`config.mk`:
```
export PLATFORM = ihp-sg13g2
export DESIGN_NAME = mips_mmio_responder
export DESIGN_NICKNAME = d
export VERILOG_FILES = /design/src/rtl/mips_mmio_responder.sv
export SDC_FILE = /design/constraint.sdc
export NUM_CORES = 1
export LEC_CHECK = 0
export BUFFER_PORTS_ARGS = -buffer_cell sg13g2_buf_2
export CAP_MARGIN = 0
export CELL_PAD_IN_SITES_DETAIL_PLACEMENT = 1
export CELL_PAD_IN_SITES_GLOBAL_PLACEMENT = 1
export CORE_UTILIZATION = 50
export DETAILED_ROUTE_END_ITERATION = 10
export GPL_TIMING_DRIVEN = 1
export PLACE_DENSITY = 0.89
export SYNTH_ARGS = -nofsm -noshare
export SYNTH_HDL_FRONTEND = slang
export SYNTH_SLANG_ARGS = --single-unit
```
`constraint.sdc`:
```
create_clock -name clk -period 5 [get_ports clk]
set_input_delay 0.75 -clock clk [delete_from_list [all_inputs] [get_ports clk]]
set_output_delay 0.75 -clock clk [all_outputs]
set_load 0.02 [all_outputs]
```
`src/rtl/mips_mmio_responder.sv`:
```
// MMIO responder on the MIPS data-memory bus: compare timer with interrupt and a
// transmit FIFO that drains to an external valid/ready sink.
module mips_mmio_responder #(
  parameter logic [31:0] BASE_ADDR  = 32'hFFFF_0000,
  parameter int          FIFO_DEPTH = 4
) (
  input  logic        clk,
  input  logic        reset,
  input  logic        memwrite,
  input  logic [31:0] memaddr,
  input  logic [31:0] memwritedata,
  output logic [31:0] memreaddata,
  output logic        hit,
  output logic        irq,
  output logic        out_valid,
  output logic [31:0] out_data,
  input  logic        out_ready
);

  localparam int         PW      = $clog2(FIFO_DEPTH);
  localparam logic [3:0] DEPTH_C = 4'(FIFO_DEPTH);

  logic [31:0] count_r, cmp_r;
  logic [2:0]  ctrl_r;
  logic        match_r, ovf_r, irq_r;
  logic [3:0]  fifo_cnt_r;
  logic [PW-1:0] rd_ptr_r, wr_ptr_r;
  logic [31:0] fifo_mem_r [FIFO_DEPTH];

  logic [5:0]  offset_s;
  logic        wr_count_s, wr_cmp_s, wr_ctrl_s, wr_status_s, wr_tx_s;
  logic        pop_s, push_ok_s, ovf_set_s, match_set_s, full_s, empty_s;
  logic [31:0] count_nxt_s;
  logic [2:0]  ctrl_nxt_s;
  logic        match_nxt_s, ovf_nxt_s;
  logic [3:0]  fifo_cnt_nxt_s;
  logic        unused_addr_s;

  assign offset_s      = memaddr[7:2];
  assign unused_addr_s = ^memaddr[1:0];
  assign hit           = (memaddr[31:8] == BASE_ADDR[31:8]);
  assign wr_count_s    = hit & memwrite & (offset_s == 6'h00);
  assign wr_cmp_s      = hit & memwrite & (offset_s == 6'h01);
  assign wr_ctrl_s     = hit & memwrite & (offset_s == 6'h02);
  assign wr_status_s   = hit & memwrite & (offset_s == 6'h03);
  assign wr_tx_s       = hit & memwrite & (offset_s == 6'h04);

  assign empty_s   = (fifo_cnt_r == 4'd0);
  assign full_s    = (fifo_cnt_r == DEPTH_C);
  assign out_valid = ~empty_s;
  assign out_data  = out_valid ? fifo_mem_r[rd_ptr_r] : 32'h0;
  assign irq       = irq_r;

  assign pop_s     = out_valid & out_ready;
  // A pop in the same cycle frees the slot even when the FIFO is full.
  assign push_ok_s = wr_tx_s & ((fifo_cnt_r < DEPTH_C) | pop_s);
  assign ovf_set_s = wr_tx_s & ~push_ok_s;

  // Next-state for timer, status flags and FIFO occupancy.
  always_comb begin
    match_set_s = ctrl_r[0] & (count_r == cmp_r);
    if (wr_count_s) begin
      count_nxt_s = memwritedata;
    end else if (ctrl_r[0]) begin
      if (match_set_s && ctrl_r[1]) begin
        count_nxt_s = 32'h0;
      end else begin
        count_nxt_s = count_r + 32'd1;
      end
    end else begin
      count_nxt_s = count_r;
    end

    if (match_set_s) begin
      match_nxt_s = 1'b1;
    end else if (wr_status_s && memwritedata[0]) begin
      match_nxt_s = 1'b0;
    end else begin
      match_nxt_s = match_r;
    end

    if (ovf_set_s) begin
      ovf_nxt_s = 1'b1;
    end else if (wr_status_s && memwritedata[3]) begin
      ovf_nxt_s = 1'b0;
    end else begin
      ovf_nxt_s = ovf_r;
    end

    if (wr_ctrl_s) begin
      ctrl_nxt_s = memwritedata[2:0];
    end else begin
      ctrl_nxt_s = ctrl_r;
    end

    case ({push_ok_s, pop_s})
      2'b10:   fifo_cnt_nxt_s = fifo_cnt_r + 4'd1;
      2'b01:   fifo_cnt_nxt_s = fifo_cnt_r - 4'd1;
      default: fifo_cnt_nxt_s = fifo_cnt_r;
    endcase
  end

  // Register state update; irq is registered from next-state so it tracks MATCH & IRQEN.
  always_ff @(posedge clk or negedge reset) begin
    if (!reset) begin
      count_r    <= 32'h0;
      cmp_r      <= 32'hFFFF_FFFF;
      ctrl_r     <= 3'b000;
      match_r    <= 1'b0;
      ovf_r      <= 1'b0;
      irq_r      <= 1'b0;
      fifo_cnt_r <= 4'd0;
      rd_ptr_r   <= '0;
      wr_ptr_r   <= '0;
    end else begin
      count_r    <= count_nxt_s;
      ctrl_r     <= ctrl_nxt_s;
      match_r    <= match_nxt_s;
      ovf_r      <= ovf_nxt_s;
      irq_r      <= match_nxt_s & ctrl_nxt_s[2];
      fifo_cnt_r <= fifo_cnt_nxt_s;
      if (wr_cmp_s) begin
        cmp_r <= memwritedata;
      end
      if (pop_s) begin
        rd_ptr_r <= rd_ptr_r + PW'(1);
      end
      if (push_ok_s) begin
        wr_ptr_r <= wr_ptr_r + PW'(1);
      end
    end
  end

  // FIFO storage; contents are don't-care while unoccupied.
  always_ff @(posedge clk) begin
    if (push_ok_s) begin
      fifo_mem_r[wr_ptr_r] <= memwritedata;
    end
  end

  // Register read mux.
  always_comb begin
    if (hit) begin
      case (offset_s)
        6'h00:   memreaddata = count_r;
        6'h01:   memreaddata = cmp_r;
        6'h02:   memreaddata = {29'h0, ctrl_r};
        6'h03:   memreaddata = {24'h0, fifo_cnt_r, ovf_r, empty_s, full_s, match_r};
        default: memreaddata = 32'h0;
      endcase
    end else begin
      memreaddata = 32'h0;
    end
  end

endmodule

```
==> impl_metrics.yaml, run 1 <==
final_layout:
  area.growth.synth_to_final_pct: 14.8
  fin_nets: 1374
  seqCellArea_mm2: 0.0101
  diodes: 0
  post-route-util: 0.589
  multi_input_area_mm2: 0.00870
  final_common_cell: "dfrbpq_1"
  design_area_mm2: 0.0233
  fillers: 2441
  final_cell_mix: "206 x dfrbpq_1, 132 x buf_2, 131 x mux2_1, 128 x tiehi, 99 x buf_1"
  drive_gt1_frac: 0.132
floorplanning:
  ios: 135
  initial_core_util: 0.513
  fp.dieW_um: 236
  num_tap_cells: 0
  rows: 52
  dieArea_mm2: 0.0559
  coreArea_mm2: 0.0395
  die_y_um: 236
worst_setup_path:
  path_class: "in2out"
  crit_fanout: 8
  slowest_stage: "nor4_1"
  worstPathArrival_ns: 2.38
  start_kind: "input pin"
  cp_cell_sequence: "buf_2, or3_1, nor4_1, buf_1, buf_1, a22oi_1, nor2_1, buf_2"
  worstSetupEndpointType: "output pin"
  required_ns: 4.25
  cp_slowest_stage_delay_ns: 0.52
timing:
  max_clock_freq_mhz: 320
  fin_ws_ns: 1.87
  setup_viol: 0
  rsz0062_at_grt: "no"
  drv_fanout: 0
  fin_crit_sh: 0.626
  slew_violations: 0
  max_slew_margin: 0.740
  tns_ns: 0
  finalHoldViolations: 0
  period_minus_slack_ns: 3.13
  worst_pin_slew_ns: 0.652
  skew_ns: 0.00779
clock_network:
  numCtsBuffers: 31
  root_buffer: "buf_8"
  cts.htree.levels: 2
  cts_resized: 0
  clk_latency_ns: 0.30
  cts_tree: "built"
  cts_max_path_buffers: 3
  ctsHoldBuffers: 0
  post-cts-setup-buffer-count: 0
  clk_pin_slew_ns: 0.03
  clock-sinks: 206
synth:
  yosysWarningCount: 1
  synth_area_per_cell_um2: 19.2
  ys_seq_elements: 206
  syn-instance-count: 1054
  synth_area_leaders: "dfrbpq_1 50%, mux2_1 12%, mux4_1 6.2%"
  seq_area_frac_synth: 0.498
  yosysUniqueCellTypes: 32
  synth_area_mm2: 0.0203
  synth_top_area_share: 0.498
  netlist.top_cell.by_area: "dfrbpq_1"
flow_run:
  max_cap_viol_count: 0
place:
  dp_slack_ns: 1.64
  dpl_cell_area_mm2: 0.0219
  dp_hpwl_um: 34600
  gp_congestion: 0.483
  place.port_buffers: 132
routing:
  wl_um: 48800
  ant_nets: 0
  first_pass_iters: 4
  vias_per_cell: 6.79
  drc: 0
  drt_first_iter_violations: 615
  wl_per_cell_um: 37.4
  vias: 8878
status:
  status: "complete, no violations"
global_routing:
  grt_overflow: 0
  grt_max_degree: 9
  grt_pass1_wl_um: 73200
  groute.usage.overall: 0.114
  antenna_found_initial: 0
  grt_pass1_vias: 9276
min_path:
  hp-class: "reg2reg"
power:
  powerDensity_mw_per_mm2: 179
  ir_drop_uv: 2730
  power_leakage_nw: 1020
==> layout make-up <==
class,count,share of cell area
Clock inverter,1,0.000312
Tie cell,128,0.0399
Sequential cell,206,0.434
Multi-Input combinational cell,663,0.374
Clock buffer,33,0.0596
Timing Repair Buffer,231,0.0823
Inverter,45,0.0105
==> worst paths after layout <==
kind / startpoint / to / slack [ns] / cells past startpoint
worst max-delay path: memaddr[6] / memreaddata[13] / 1.87 / 8
worst min-delay path: cmp_r[24]$_DFFE_PN1P_ / cmp_r[24]$_DFFE_PN1P_ / 0.31 / 2
worst max register to register: count_r[23]$_DFFE_PN0P_ / count_r[6]$_DFFE_PN0P_ / 2.90 / 8
worst min register to register: cmp_r[24]$_DFFE_PN1P_ / cmp_r[24]$_DFFE_PN1P_ / 0.31 / 2
max in group asynchronous: reset / count_r[14]$_DFFE_PN0P_ / 3.31 / 5
min in group asynchronous: reset / cmp_r[24]$_DFFE_PN1P_ / 0.66 / 1
==> cell usage after synthesis (all sizes together) <==
library cell / number
dfrbpq: 206
buf: 139
mux2: 131
nand2: 63
o21ai: 50
inv: 45
nor2: 41
xnor2: 38
nand3: 36
nand4: 36
a22oi: 34
mux4: 33
nor2b: 32
a21oi: 26
nor3: 24
a21o: 21
nor4: 18
and2: 15
nand2b: 15
and3: 13
or4: 13
xor2: 9
nand3b: 8
and4: 3
or2: 3
or3: 1
tiehi: 1
==> registers in the layout, summed over array words and instances (netlist names) <==
name and cells:
count_r 32, wr_ptr_r 2, ctrl_r 3, fifo_cnt_r 4
fifo_mem_r 128, ovf_r 1, cmp_r 32, rd_ptr_r 2
match_r 1, irq 1
==> per-layer routing <==
layer | GRT usage | wire length, um | vias up
Metal5 | 0 | 0 | -
Metal4 | 0.00434 | 2140 | 0
Metal3 | 0.164 | 20000 | 273
Metal2 | 0.302 | 26700 | 4345
Metal1 | - | - | 4260
==> report_power, final <==
part	switching, mW	internal (mW)
Combinational	0.239	0.325
Clock	0.490	0.883
Sequential	0.0178	2.22
Total	0.747	3.43
==> critical path: cells and delay by family <==
kind	cells	cell delay [ns]
simple gates	3	0.79
compound gates	1	0.15
buf+inv	4	0.69
==> cell families after synthesis <==
| group | share of synthesized area |
|---|---|
| XOR/XNOR | 0.0336 |
| multiplexers | 0.179 |
| AND/OR/NAND/NOR | 0.151 |
| flip-flops | 0.498 |
| other | 0.000358 |
| AO/OA/AOI/OAI | 0.0653 |
| buffers and inverters | 0.0732 |
==> stage by stage <==
stage                     instances  power, mW  hold slack (ns)
after floorplan                1181       2.70            0.274
after detailed placement       1273       2.81            0.303
after global placement         1273       2.80            0.293
final                          1307       4.18            0.314
after global routing           1307       4.27            0.328
after CTS                      1307       4.18            0.313
No activity file was read; power rests on OpenSTA's default activity.
==> run 2: changes to the inputs <==
--- a/config.mk
+++ b/config.mk
@@ -9,10 +9,10 @@
 export CAP_MARGIN = 0
 export CELL_PAD_IN_SITES_DETAIL_PLACEMENT = 1
 export CELL_PAD_IN_SITES_GLOBAL_PLACEMENT = 1
-export CORE_UTILIZATION = 50
+export CORE_UTILIZATION = 49
 export DETAILED_ROUTE_END_ITERATION = 10
 export GPL_TIMING_DRIVEN = 1
-export PLACE_DENSITY = 0.89
+export PLACE_DENSITY = 0.88
 export SYNTH_ARGS = -nofsm -noshare
 export SYNTH_HDL_FRONTEND = slang
 export SYNTH_SLANG_ARGS = --single-unit
==> constraint.sdc (replaced) <==
create_clock -name clk -period 3.2 [get_ports clk]
set_input_delay 0.48 -clock clk [delete_from_list [all_inputs] [get_ports clk]]
set_output_delay 0.48 -clock clk [all_outputs]
set_load 0.02 [all_outputs]
==> run 2 against run 1 <==
Effect of this change: final area increased by 0.26%; global-route usage decreased by 0.98 points; via count decreased by 4.0%; first-iteration DRC count decreased by 18%; register-to-register slack got worse by 1.8 ns; wire length decreased by 5.8%; worst setup slack got worse by 1.2 ns; critical endpoint is now memreaddata[30]; worst hold slack got worse by 0.0096 ns.
==> impl_metrics.yaml, run 2 (synthesized netlist as in run 1, its figures left out) <==
timing:
  tns_ns: 0
  worst_pin_slew_ns: 0.557
  max_clock_freq_mhz: 403
  fin_crit_sh: 0.776
  whs_ns: 0.305
  setup_viol: 0
  max_slew_margin: 0.778
  period_minus_slack_ns: 2.48
  finalHoldViolations: 0
  skew_ns: 0.00682
  slew_violations: 0
  rsz0062_at_grt: "no"
  drv_fanout: 0
global_routing:
  grt_pass1_wl_um: 69400
  grt_pass1_vias: 9174
  antenna_found_initial: 0
  grt_overflow: 0
  grt_max_degree: 9
  groute.usage.overall: 0.104
clock_network:
  cts.htree.levels: 2
  numCtsBuffers: 31
  cts_resized: 0
  root_buffer: "buf_8"
  ctsHoldBuffers: 0
  post-cts-setup-buffer-count: 0
  clk_pin_slew_ns: 0.03
  clk_latency_ns: 0.30
  cts_tree: "built"
  clock-sinks: 206
  cts_max_path_buffers: 3
routing:
  first_pass_iters: 5
  dr_wl_metal3_um: 19100
  metal2_length_um: 25200
  ant_nets: 0
  drc: 0
  route.metal4.wl_um: 1580
  wl_per_cell_um: 35.0
  drt_first_iter_violations: 507
  vias_per_cell: 6.49
  vias: 8526
  wl_um: 46000
worst_setup_path:
  crit_fanout: 8
  worstPathArrival_ns: 2.00
  cp_cell_sequence: "buf_2, nor4_1, and2_1, and2_1, buf_1, buf_1, a22oi_1, nor2_1, buf_2"
  required_ns: 2.72
  start_kind: "input pin"
  worstSetupEndpointType: "output pin"
  cp_slowest_stage_delay_ns: 0.30
  slowest_stage: "nor4_1"
  path_class: "in2out"
final_layout:
  top_register: "fifo_mem_r"
  fin_nets: 1380
  largest_reg_flops: 128
  top_regs: "fifo_mem_r x128, cmp_r x32, count_r x32"
  diodes: 0
  area.growth.synth_to_final_pct: 15.1
  final_cell_mix: "206 x dfrbpq_1, 137 x buf_2, 131 x mux2_1, 128 x tiehi, 99 x buf_1"
  final_common_cell: "dfrbpq_1"
  drive_gt1_frac: 0.136
  instances_no_fill: 1313
floorplanning:
  die_y_um: 238
  num_tap_cells: 0
  initial_core_util: 0.499
  ios: 135
  dieArea_mm2: 0.0569
  fp.dieW_um: 238
  coreArea_mm2: 0.0407
  rows: 53
place:
  gp_congestion: 0.551
  place_inst: 1279
  dp_hpwl_um: 35200
  place.port_buffers: 132
power:
  powerDensity_mw_per_mm2: 279
  total_power_mw: 6.51
  ir_drop_uv: 5260
  power_leakage_nw: 1090
min_path:
  hp-class: "reg2reg"
flow_run:
  max_cap_viol_count: 0
status:
  status: "complete, no violations"
[run 2: cell types whose count changed in the layout (fill, tap and decap cells not counted), sizes merged]
| cell | before | now |
|---|---|---|
| buf | 264 | 270 |
[run 2: worst max-delay path: cells and delay by family]
kind,cells,cell delay (ns)
simple gates,4,0.87
buf+inv,4,0.55
compound gates,1,0.11
[run 2: path summary, 6_finish.rpt]
check | start | end | slack, ns | cells after the start
hold reg to reg | ctrl_r[1]$_DFFE_PN0P_ | ctrl_r[1]$_DFFE_PN0P_ | 0.30 | 2
hold / removal | ctrl_r[1]$_DFFE_PN0P_ | ctrl_r[1]$_DFFE_PN0P_ | 0.30 | 2
min in group asynchronous | reset | cmp_r[24]$_DFFE_PN1P_ | 0.58 | 2
setup reg to reg | count_r[26]$_DFFE_PN0P_ | count_r[27]$_DFFE_PN0P_ | 1.09 | 9
max in group asynchronous | reset | wr_ptr_r[1]$_DFFE_PN0P_ | 2.04 | 4
setup / recovery | memaddr[6] | memreaddata[30] | 0.72 | 9
[run 2: layout make-up]
type                    count  area, um^2
tie cells                 128         929
clock inverters             1        7.26
multi-input cells         663        8700
flip-flops and latches    206       10100
clock buffers              33        1390
fillers                  2543       17300
repair buffers            237        1980
inverters                  45         245
[run 2: stage by stage]
step	instance area, um^2	utilization	setup slack, ns
after floorplan	21200	-	1.22
after detailed placement	21900	0.539	0.620
after global placement	21900	0.539	0.673
after global routing	23300	0.574	0.575
after CTS	23300	0.574	0.711
final	23300	0.574	0.717
[run 2: per-layer routing]
| metal | GRT usage | up-vias | part of all wire |
|---|---|---|---|
| Metal3 | 0.155 | 208 | 0.42 |
| Metal4 | 0.00390 | 0 | 0.034 |
| Metal2 | 0.272 | 4057 | 0.55 |
| Metal1 | - | 4261 | - |
| Metal5 | 0 | - | 0 |
[run 2: where the power goes]
| part | internal, mW | total, mW | switching (mW) |
|---|---|---|---|
| clock | 1.38 | 2.14 | 0.758 |
| combinational | 0.506 | 0.857 | 0.351 |
| sequential | 3.47 | 3.51 | 0.0432 |
==> run 3: changes to the inputs <==
--- a/config.mk
+++ b/config.mk
@@ -5,14 +5,15 @@
 export SDC_FILE = /design/constraint.sdc
 export NUM_CORES = 1
 export LEC_CHECK = 0
+export ABC_AREA = 1
 export BUFFER_PORTS_ARGS = -buffer_cell sg13g2_buf_2
 export CAP_MARGIN = 0
 export CELL_PAD_IN_SITES_DETAIL_PLACEMENT = 1
 export CELL_PAD_IN_SITES_GLOBAL_PLACEMENT = 1
-export CORE_UTILIZATION = 49
+export CORE_UTILIZATION = 46
 export DETAILED_ROUTE_END_ITERATION = 10
 export GPL_TIMING_DRIVEN = 1
-export PLACE_DENSITY = 0.88
+export PLACE_DENSITY = 0.87
 export SYNTH_ARGS = -nofsm -noshare
 export SYNTH_HDL_FRONTEND = slang
 export SYNTH_SLANG_ARGS = --single-unit
==> constraint.sdc (replaced) <==
create_clock -name clk -period 2.4 [get_ports clk]
set_input_delay 0.36 -clock clk [delete_from_list [all_inputs] [get_ports clk]]
set_output_delay 0.36 -clock clk [all_outputs]
set_load 0.02 [all_outputs]
==> run 3 against run 2 <==
Effect of this change: non-clock buffer count is 58 higher; combinational power is 110% higher; first-iteration DRC count is 22% higher; critical path depth is 7 higher; via count is 23% higher; clock power is 34% higher; clock skew is 0.0015 ns higher; synthesized area is 0.21% lower; flip-flop and latch count stayed put; synthesized cell count is 33% higher; die area is 5.4% higher; core utilization is 2.1 points lower.
==> impl_metrics.yaml, run 3 <==
synth:
  synth_area_per_cell_um2: 14.5
  ys_seq_elements: 206
  syn-instance-count: 1397
  yosysUniqueCellTypes: 32
  synth-xor-area-share: 0.0158
  synth_top_area_share: 0.499
  synth_ff_type: "dfrbpq_1"
  synth_comb_area_leader: "simple AND/OR/NAND/NOR gates"
  yosysWarningCount: 1
  netlist.top_cell.by_area: "dfrbpq_1"
  seq_area_frac_synth: 0.499
  synth_area_mm2: 0.0202
  synthMuxAreaShare: 0
  yosysMostFrequentCell: "nand2_1"
  yosys-top-cells-count: "249 x nand2_1, 228 x o21ai_1, 206 x dfrbpq_1"
  synth_compound_area_frac: 0.175
  synth-simple-area-share: 0.219
  synth_area_leaders: "dfrbpq_1 50%, o21ai_1 10%, nand2_1 8.9%"
floorplanning:
  initial_core_util: 0.465
  coreArea_mm2: 0.0435
  die_y_um: 245
  fp.dieW_um: 245
  dieArea_mm2: 0.0599
  num_tap_cells: 0
  ios: 135
  rows: 55
worst_setup_path:
  required_ns: 2.58
  crit_path_start: "count_r[2]$_DFFE_PN0P_"
  slowest_stage: "dfrbpq_1"
  crit_fanout: 5
  start_kind: "flip-flop"
  cp_cell_sequence: "inv_1, nor3_2, buf_1, nand4_1, nor3_2, nand4_1, nor3_1, nand4_1, nor3_2, nand3_1, buf_4, nor3_2, nand2_2, nand2_1, nand3_1, nand2_1"
  r2r_start: "count_r[2]$_DFFE_PN0P_"
  worstPathArrival_ns: 2.43
  cp_slowest_stage_delay_ns: 0.23
  r2r_cells: 16
  worstSetupEndpointType: "flip-flop"
  cpMostUsedCell: "nor3_2"
  path_class: "reg2reg"
timing:
  whs_ns: 0.224
  worst_pin_slew_ns: 0.427
  tns_ns: 0
  finalHoldViolations: 0
  drv_fanout: 0
  slew_violations: 0
  fin_crit_sh: 0.937
  setup_viol: 0
  skew_ns: 0.00837
  max_slew_margin: 0.830
  period_minus_slack_ns: 2.25
  max_clock_freq_mhz: 444
final_layout:
  fin_nets: 1820
  diodes: 0
  multi_input_area_mm2: 0.00832
  top_regs: "fifo_mem_r x128, cmp_r x32, count_r x32"
  drive_gt1_frac: 0.115
  final_common_cell: "nand2_1"
  final_cell_mix: "248 x nand2_1, 228 x o21ai_1, 206 x dfrbpq_1, 158 x inv_1, 148 x buf_2"
  largest_reg_flops: 128
  seqCellArea_mm2: 0.0101
  design_area_mm2: 0.0240
  top_register: "fifo_mem_r"
  fillers: 3148
  area.growth.synth_to_final_pct: 18.8
  instances_no_fill: 1753
clock_network:
  clk_pin_slew_ns: 0.03
  ctsHoldBuffers: 0
  clk_latency_ns: 0.31
  cts_max_path_buffers: 3
  clock-sinks: 206
  root_buffer: "buf_8"
  cts.htree.levels: 2
  numCtsBuffers: 31
  cts_tree: "built"
min_path:
  hp-class: "in2reg"
  hold_depth: 2
  hp-start: "memwritedata[28]"
power:
  powerDensity_mw_per_mm2: 389
  power_leakage_nw: 1140
  total_power_mw: 9.35
  ir_drop_uv: 5920
routing:
  wl_um: 49500
  ant_nets: 0
  first_pass_iters: 4
  drt_first_iter_violations: 620
  wl_per_cell_um: 28.2
  drc: 0
  vias_per_cell: 6.00
  vias: 10517
flow_run:
  max_cap_viol_count: 0
place:
  dpl_cell_area_mm2: 0.0225
  place_inst: 1708
  gp_congestion: 0.572
  dp_hpwl_um: 39500
  place.port_buffers: 132
status:
  status: "complete, no violations"
global_routing:
  grt_pass1_wl_um: 75400
  grt_pass1_vias: 10882
  groute.usage.overall: 0.107
  grt_max_degree: 9
  grt_overflow: 0
  antenna_found_initial: 0
==> run 3: power breakdown <==
part | total [mW] | switching (mW) | internal (mW)
clock network | 2.86 | 1.02 | 1.84
logic | 1.78 | 1.20 | 0.585
registers | 4.71 | 0.0192 | 4.69
==> run 3: kinds of logic (layout without fill, tap and decap cells) <==
logic type | after synthesis | count (layout)
AO/OA/AOI/OAI | 373 | 373
XOR/XNOR | 22 | 22
buffers and inverters | 258 | 487
flip-flops | 206 | 206
other | 1 | 128
AND/OR/NAND/NOR | 537 | 537
==> run 3: worst paths after layout <==
| path | end | slack (ns) |
|---|---|---|
| worst max-delay path | count_r[31]$_DFFE_PN0P_ | 0.15 |
| worst min-delay path | cmp_r[28]$_DFFE_PN1P_ | 0.22 |
| worst max register to register | count_r[31]$_DFFE_PN0P_ | 0.15 |
| worst min register to register | fifo_mem_r[0][24]$_DFFE_PP_ | 0.29 |
| max in group asynchronous | count_r[13]$_DFFE_PN0P_ | 1.45 |
| min in group asynchronous | fifo_cnt_r[2]$_DFFE_PN0P_ | 0.31 |
==> run 3: final cells by class <==
cell class,instances,area share
sequential,206,0.420
multi-input combinational,932,0.346
clock buffer,33,0.0578
clock inverter,1,0.000302
inverter,158,0.0358
timing repair buffer,295,0.101
tie,128,0.0387
==> run 3: worst max-delay path: cells and delay by family (launching register included) <==
| kind | cells | cell delay, ns |
|---|---|---|
| and+or+nand+nor | 13 | 1.59 |
| DFF | 1 | 0.23 |
| buffers and inverters | 3 | 0.32 |
==> run 3: layer usage <==
metal	GRT usage	up-vias	wire, um
Metal1	-	5399	-
Metal2	0.272	4903	27300
Metal3	0.164	215	20800
Metal4	0.00197	0	1340
Metal5	0	-	0
==> run 3: timing repair <==
action / CTS / global route
hold endpoints to repair: 0 / 0
endpoints found under the setup margin: 0 / 6
setup buffers: 0 / 11
gates resized for setup: 0 / 3
==> run 3: stage by stage <==
stage	setup slack, ns	utilization
after floorplan	0.482	-
after CTS	0.130	0.550
final	0.150	0.552
after detailed placement	0.146	0.518
after global placement	0.238	0.518
after global routing	-0.0148	0.552
